$ cat src/rtl/wake_port_arbiter_pkg.sv
// Shared wake-port types: broadcast payload, tag width constants, completion source ids.
package wake_port_arbiter_pkg;

  localparam int NUM_PHY_REG   = 64;
  localparam int PHY_W         = 6;
  localparam int NUM_WAKE_PORT = 2;

  typedef struct packed {
    logic             Valid;
    logic [PHY_W-1:0] Phydst;
  } Wake_Up_port;

  typedef enum logic [1:0] {
    WAKE_SRC_ALU0 = 2'd0,
    WAKE_SRC_ALU1 = 2'd1,
    WAKE_SRC_MUL  = 2'd2,
    WAKE_SRC_LSU  = 2'd3
  } wake_src_e;

endpackage

$ cat src/rtl/wake_src_fifo.sv
// Per-source in-order tag queue with circular pointers and an occupancy count.
// Push is accepted in the cycle after the head is popped at the earliest; ready follows the registered count.
module wake_src_fifo #(
  parameter  int DEPTH = 2,
  parameter  int W     = 6,
  localparam int CNT_W = $clog2(DEPTH + 1),
  localparam int PTR_W = (DEPTH > 1) ? $clog2(DEPTH) : 1
) (
  input  logic             clk,
  input  logic             rst_n,
  input  logic             flush,
  input  logic             push,
  input  logic [W-1:0]     push_dat,
  input  logic             pop,
  output logic [W-1:0]     head_dat,
  output logic [CNT_W-1:0] count,
  output logic             ready
);

  logic [DEPTH-1:0][W-1:0] mem_q, mem_d;
  logic [PTR_W-1:0]        wr_q, wr_d;
  logic [PTR_W-1:0]        rd_q, rd_d;
  logic [CNT_W-1:0]        cnt_q, cnt_d;

  function automatic logic [PTR_W-1:0] ptr_inc(input logic [PTR_W-1:0] p);
    return (p == PTR_W'(DEPTH - 1)) ? '0 : p + 1'b1;
  endfunction

  always_comb begin
    mem_d = mem_q;
    wr_d  = wr_q;
    rd_d  = rd_q;
    cnt_d = cnt_q;
    if (flush) begin
      wr_d  = '0;
      rd_d  = '0;
      cnt_d = '0;
    end else begin
      if (push) begin
        mem_d[wr_q] = push_dat;
        wr_d        = ptr_inc(wr_q);
      end
      if (pop) begin
        rd_d = ptr_inc(rd_q);
      end
      cnt_d = cnt_q + CNT_W'(push) - CNT_W'(pop);
    end
  end

  always_ff @(posedge clk or negedge rst_n) begin
    if (!rst_n) begin
      mem_q <= '0;
      wr_q  <= '0;
      rd_q  <= '0;
      cnt_q <= '0;
    end else begin
      mem_q <= mem_d;
      wr_q  <= wr_d;
      rd_q  <= rd_d;
      cnt_q <= cnt_d;
    end
  end

  assign head_dat = mem_q[rd_q];
  assign count    = cnt_q;
  assign ready    = (cnt_q < CNT_W'(DEPTH));

endmodule

$ cat src/rtl/wake_port_arbiter.sv
// Round-robin sharing of the two wake broadcast ports among ALU0/ALU1/MUL/LSU tag queues.
// Ports are registered (tag visible one edge after acceptance); per-source Req_Ready drops when its queue is full.
module wake_port_arbiter
  import wake_port_arbiter_pkg::*;
#(
  parameter int NUM_REQ  = int'(WAKE_SRC_LSU) + 1,
  parameter int NUM_PORT = NUM_WAKE_PORT,
  parameter int DEPTH    = 2,
  parameter int PHY_W    = wake_port_arbiter_pkg::PHY_W
) (
  input  logic                            Clk,
  input  logic                            Rst_n,
  input  logic                            Flush,
  input  logic [NUM_REQ-1:0]              Req_Valid,
  input  logic [NUM_REQ-1:0][PHY_W-1:0]   Req_Phydst,
  output logic [NUM_REQ-1:0]              Req_Ready,
  output Wake_Up_port                     Port1,
  output Wake_Up_port                     Port2,
  output logic                            Pending
);

  localparam int REQ_W = $clog2(NUM_REQ);
  localparam int CNT_W = $clog2(DEPTH + 1);

  logic [NUM_REQ-1:0]             push;
  logic [NUM_REQ-1:0]             pop;
  logic [NUM_REQ-1:0]             nonempty;
  logic [NUM_REQ-1:0][PHY_W-1:0]  head;
  logic [CNT_W-1:0]               cnt [NUM_REQ];

  logic [NUM_PORT-1:0]            gnt_vld;
  logic [NUM_PORT-1:0][REQ_W-1:0] gnt_idx;
  logic [REQ_W-1:0]               scan_idx;
  logic                           scan_taken;
  logic [REQ_W-1:0]               last_idx;
  logic                           any_gnt;

  logic [REQ_W-1:0]               rr_q, rr_d;
  Wake_Up_port [NUM_PORT-1:0]     port_q, port_d;

  // Tag 0 is permanently ready downstream, so it completes the handshake without occupying a slot.
  for (genvar i = 0; i < NUM_REQ; i++) begin : g_src
    assign push[i] = Req_Valid[i] & Req_Ready[i] & (Req_Phydst[i] != '0) & ~Flush;

    wake_src_fifo #(
      .DEPTH (DEPTH),
      .W     (PHY_W)
    ) u_fifo (
      .clk      (Clk),
      .rst_n    (Rst_n),
      .flush    (Flush),
      .push     (push[i]),
      .push_dat (Req_Phydst[i]),
      .pop      (pop[i]),
      .head_dat (head[i]),
      .count    (cnt[i]),
      .ready    (Req_Ready[i])
    );

    assign nonempty[i] = (cnt[i] != '0);
  end

  // Walk the sources circularly from rr; each non-empty source takes the next free port.
  always_comb begin
    gnt_vld    = '0;
    gnt_idx    = '0;
    scan_idx   = '0;
    scan_taken = 1'b0;
    for (int k = 0; k < NUM_REQ; k++) begin
      scan_idx   = REQ_W'((int'(rr_q) + k) % NUM_REQ);
      scan_taken = 1'b0;
      for (int p = 0; p < NUM_PORT; p++) begin
        if (!scan_taken && !gnt_vld[p] && nonempty[scan_idx]) begin
          gnt_vld[p] = 1'b1;
          gnt_idx[p] = scan_idx;
          scan_taken = 1'b1;
        end
      end
    end
  end

  always_comb begin
    pop      = '0;
    any_gnt  = 1'b0;
    last_idx = '0;
    port_d   = '0;
    for (int p = 0; p < NUM_PORT; p++) begin
      if (gnt_vld[p]) begin
        pop[gnt_idx[p]]  = 1'b1;
        any_gnt          = 1'b1;
        last_idx         = gnt_idx[p];
        port_d[p].Valid  = 1'b1;
        port_d[p].Phydst = head[gnt_idx[p]];
      end
    end
    rr_d = rr_q;
    if (any_gnt) begin
      rr_d = (last_idx == REQ_W'(NUM_REQ - 1)) ? '0 : last_idx + 1'b1;
    end
    if (Flush) begin
      rr_d   = '0;
      port_d = '0;
    end
  end

  always_ff @(posedge Clk or negedge Rst_n) begin
    if (!Rst_n) begin
      rr_q   <= '0;
      port_q <= '0;
    end else begin
      rr_q   <= rr_d;
      port_q <= port_d;
    end
  end

  assign Port1   = port_q[0];
  assign Port2   = port_q[1];
  assign Pending = |nonempty;

endmodule

$ cat config.mk
export PLATFORM = ihp-sg13g2
export DESIGN_NAME = wake_port_arbiter
export DESIGN_NICKNAME = d
export VERILOG_FILES = /design/src/rtl/wake_port_arbiter_pkg.sv /design/src/rtl/wake_src_fifo.sv /design/src/rtl/wake_port_arbiter.sv
export SDC_FILE = /design/constraint.sdc
export NUM_CORES = 1
export LEC_CHECK = 0
export BUFFER_PORTS_ARGS = -buffer_cell sg13g2_buf_2
export CORE_AREA = 20 20 143 146
export DETAILED_ROUTE_END_ITERATION = 12
export DIE_AREA = 0 0 163 166
export PLACE_DENSITY = 0.75
export SYNTH_ARGS = -nofsm -noshare
export SYNTH_HDL_FRONTEND = slang
export SYNTH_SLANG_ARGS = --single-unit
$ cat constraint.sdc
create_clock -name Clk -period 2.1 [get_ports Clk]
set_input_delay 0.105 -clock Clk [delete_from_list [all_inputs] [get_ports Clk]]
set_output_delay 0.105 -clock Clk [all_outputs]
set_load 0.05 [all_outputs]
==> flow_metrics.env <==
export IMPL_post_route_cell_area_um2=9030
export IMPL_crit_path_end_kind="flop"
export IMPL_post_synth_inst_count=410
export IMPL_setup_total_negative_slack_ns=0
export IMPL_max_cap_violations=0
export IMPL_place_congestion=0.512
export IMPL_synthesis_yosys_warnings=1
export IMPL_violations="max-fanout violations"
export IMPL_fin_worst_skew_ns=0.0110
export IMPL_track_usage=0.0722
export IMPL_grt_remaining_overflow=0
export IMPL_core_ar_um2=14800
export IMPL_place_port_buffers=49
export IMPL_rsz0062_at_grt="false"
export IMPL_netlist_top_cell_by_area="sg13g2_dfrbpq_1"
export IMPL_period_minus_slack_ns=1.66
export IMPL_top_level_ports=50
export IMPL_dp_worst_setup_slack_ns=0.462
export IMPL_fp_dieArea_um2=27100
export IMPL_viasPerCell=6.58
export IMPL_synthToLayoutAreaGrowth_pct=11.1
export IMPL_final_net_count=534
export IMPL_leakage_nw=425
export IMPL_synth_xor_area_frac=0.0143
export IMPL_worst_setup_hold_path_clk_slew_ns=0.03
export IMPL_tritoncts_num_buffers=17
export IMPL_report_final_slew_viol_count=0
export IMPL_die_w_um=163
export IMPL_max_fanout_violation_count=1
export IMPL_post_route_cells_drive_above_1_share=0.166
export IMPL_num_vias=3299
export IMPL_synth_top_cells_by_area="sg13g2_dfrbpq_1, sg13g2_mux2_1, sg13g2_mux4_1"
export IMPL_final_antenna_net_count=0
export IMPL_cts_tree="built"
export IMPL_critPathKind="reg2reg"
export IMPL_remaining_max_slew_budget_at_the_tightest_pin=0.839
export IMPL_post_synth_and_or_nand_nor_area_fraction=0.160
export IMPL_synth_top_cell_area_share=0.482
export IMPL_setup_ws_ns=0.439
export IMPL_initialDrtViolationCount=265
export IMPL_netlist_area_um2=8130
export IMPL_global_route_wire_length_before_repair_um=22100
export IMPL_fin_hold_ws_ns=0.0864
export IMPL_clk_insertion_delay_late_ns=0.34
export IMPL_internal_power_mw=4.59
export IMPL_worstSetupStartpointType="flop"
export IMPL_drtPass1Iterations=4
export IMPL_cts_root_buf="sg13g2_buf_4"
export IMPL_remaining_drc_errors=0
export IMPL_cts_max_path_buffers=2
export IMPL_synth_avg_cell_area_um2=19.8
export IMPL_clock_tree_htree_level_count=4
export IMPL_pwr_share_comb=0.382
export IMPL_synth_cell_type_count=36
export IMPL_synthFlopType="sg13g2_dfrbpq_1"
export IMPL_final_hold_viol_count=0
export IMPL_irDropWorstVdd_mv=8.69
export IMPL_n_antenna_cell=0
export IMPL_timing_reg2reg_setup_slack_ns=0.44
export IMPL_post_cts_setup_buffer_count=0
export IMPL_synth_nets=441
export IMPL_power_sequential_fraction=0.471
export IMPL_grt_pass1_vias=3361
export IMPL_antenna_found_initial=0
export IMPL_nWellTaps=0
export IMPL_worst_slew_pin_slew_ns=0.405
export IMPL_detailed_place_hpwl_um=10900
export IMPL_multiInputGateArea_um2=3530
export IMPL_final_cells=501
export IMPL_row_cnt=32
export IMPL_critPathRequiredTime_ns=2.32
export IMPL_placed_cell_area_um2=8210
export IMPL_final_period_utilization=0.791
export IMPL_max_freq_ghz=0.602
export IMPL_die_y_um=166
export IMPL_pin_count_of_the_biggest_net_entering_global_routing=17
export IMPL_synth_compound_area_frac=0.0790
export IMPL_yosys_mux_area_fraction=0.181
export IMPL_switching_share=0.285
export IMPL_ff_latch_area_um2=3920
export IMPL_final_fill_count=734
export IMPL_cp_max_fo=8
export IMPL_synth_seq_area_share=0.482
export IMPL_power_frac_clock=0.147
export IMPL_dominant_combinational_cell_family_by_area_after_synthesis="multiplexers"
export IMPL_holdCritPathClass="in2reg"
export IMPL_drt_wl_cell_um=28.1
export IMPL_powerDensity_nw_per_um2=712
export IMPL_clock_sinks=80
export IMPL_arrival_ns=1.88
export IMPL_outcome="complete, but fails checks"
export IMPL_finalSetupViolations=0
export IMPL_wl_um=14100
export IMPL_post_synthesis_register_bit_count=80
export IMPL_netSwitchingPower_mw=1.83
export IMPL_initial_core_utilization=0.549
export IMPL_dp_cells=458
[logic make-up (layout without fill, tap and decap cells)]
logic type             count (synthesis)  in the layout
AND/OR/NAND/NOR                      142            142
flip-flops                            80             80
multiplexers                          68             68
AO/OA/AOI/OAI                         65             65
buffers and inverters                 47            138
XOR/XNOR                               8              8
[metrics by stage]
step,util,power [mW]
2_1_floorplan,-,5.25
3_3_place_gp,0.555,5.40
3_5_place_dp,0.555,5.47
4_1_cts,0.610,6.44
5_1_grt,0.610,6.74
6_report,0.610,6.42
[power groups by stage]
| stage | sequential [mW] | clock (mW) | combinational [mW] |
|---|---|---|---|
| floorplan | 3.06 | 0 | 2.19 |
| global placement | 3.03 | 0 | 2.37 |
| detailed placement | 3.04 | 0 | 2.42 |
| CTS | 3.03 | 0.960 | 2.46 |
| global route | 3.06 | 1.02 | 2.66 |
| finish | 3.02 | 0.945 | 2.46 |
[placed cells by master, fill, tap and decap left out, drive strengths merged]
| cell | n |
|---|---|
| buf | 101 |
| dfrbpq | 80 |
| mux2 | 56 |
| a21oi | 40 |
| nor2 | 35 |
| nor2b | 31 |
| nand2 | 28 |
| dlygate4sd3 | 26 |
| o21ai | 15 |
| mux4 | 12 |
| inv | 11 |
| nor3 | 10 |
| nand2b | 8 |
| nor4 | 7 |
| or2 | 6 |
| a221oi | 6 |
| nand3 | 5 |
| xnor2 | 4 |
| xor2 | 4 |
| or4 | 3 |
| and2 | 3 |
| a22oi | 2 |
| nand4 | 2 |
| a21o | 2 |
| nand3b | 2 |
| and4 | 1 |
| and3 | 1 |
[worst paths after layout]
check / start / endpoint / cells past startpoint
setup / recovery: g_src[1].u_fifo.count[0] / g_src[3].u_fifo.count[0] / 7
min in group asynchronous: Rst_n / g_src[1].u_fifo.mem_q[0] / 2
setup reg to reg: g_src[1].u_fifo.count[0] / g_src[3].u_fifo.count[0] / 7
hold reg to reg: g_src[0].u_fifo.mem_q[0] / g_src[0].u_fifo.mem_q[0] / 1
max in group asynchronous: Rst_n / g_src[3].u_fifo.mem_q[5] / 5
hold / removal: Req_Valid[1] / g_src[1].u_fifo.count[1] / 5
[cell type report]
cell class / count / area share
clock buffers: 17 / 0.0434
inverters: 11 / 0.00723
multi-input cells: 283 / 0.391
flip-flops and latches: 80 / 0.434
repair buffers: 110 / 0.124
[flip-flops by register name, indices dropped and copies added (netlist names)]
| register | cells |
|---|---|
| g_src.u_fifo.mem_q | 48 |
| g_src.u_fifo.count | 8 |
| Port1 | 7 |
| Port2 | 7 |
| g_src.u_fifo.rd_q | 4 |
| g_src.u_fifo.wr_q | 4 |
| rr_q | 2 |
[worst max-delay path: stages (launching register included)]
cell and delay [ns]:
sg13g2_dfrbpq_1 0.24, sg13g2_or2_1 0.17, sg13g2_buf_1 0.20, sg13g2_a21oi_1 0.13, sg13g2_nor4_2 0.22, sg13g2_or4_1 0.27
sg13g2_a21o_2 0.17, sg13g2_mux2_1 0.16
[synth_stat cells (3+ instances only)]
library cell	n
sg13g2_inv_1	10
sg13g2_nor4_2	4
sg13g2_nor2_2	7
sg13g2_buf_8	10
sg13g2_mux2_1	56
sg13g2_xor2_1	4
sg13g2_o21ai_1	15
sg13g2_nand2b_1	8
sg13g2_a221oi_1	6
sg13g2_dfrbpq_1	80
sg13g2_mux4_1	12
sg13g2_or4_1	3
sg13g2_nor4_1	3
sg13g2_buf_16	3
sg13g2_buf_4	9
sg13g2_nor2b_1	31
sg13g2_nor3_1	10
sg13g2_nand2_1	27
sg13g2_nand3_1	5
sg13g2_buf_1	12
sg13g2_a21oi_1	39
sg13g2_or2_1	6
sg13g2_and2_1	3
sg13g2_xnor2_1	4
sg13g2_nor2_1	28
[metal layers]
layer	wire length, µm	vias to the layer above	global-route usage	part of all wire
Metal3	6370	79	0.113	0.45
Metal4	528	0	0	0.037
Metal2	7180	1530	0.183	0.51
Metal1	-	1690	-	-
Metal5	0	-	0	0
[timing repair]
| action | 4_1_cts | 5_1_grt |
|---|---|---|
| gates resized for setup | 0 | 0 |
| hold buffers | 26 | 0 |
| hold endpoints to repair | 56 | 0 |
Note: power is estimated with default switching activity, not from simulation.
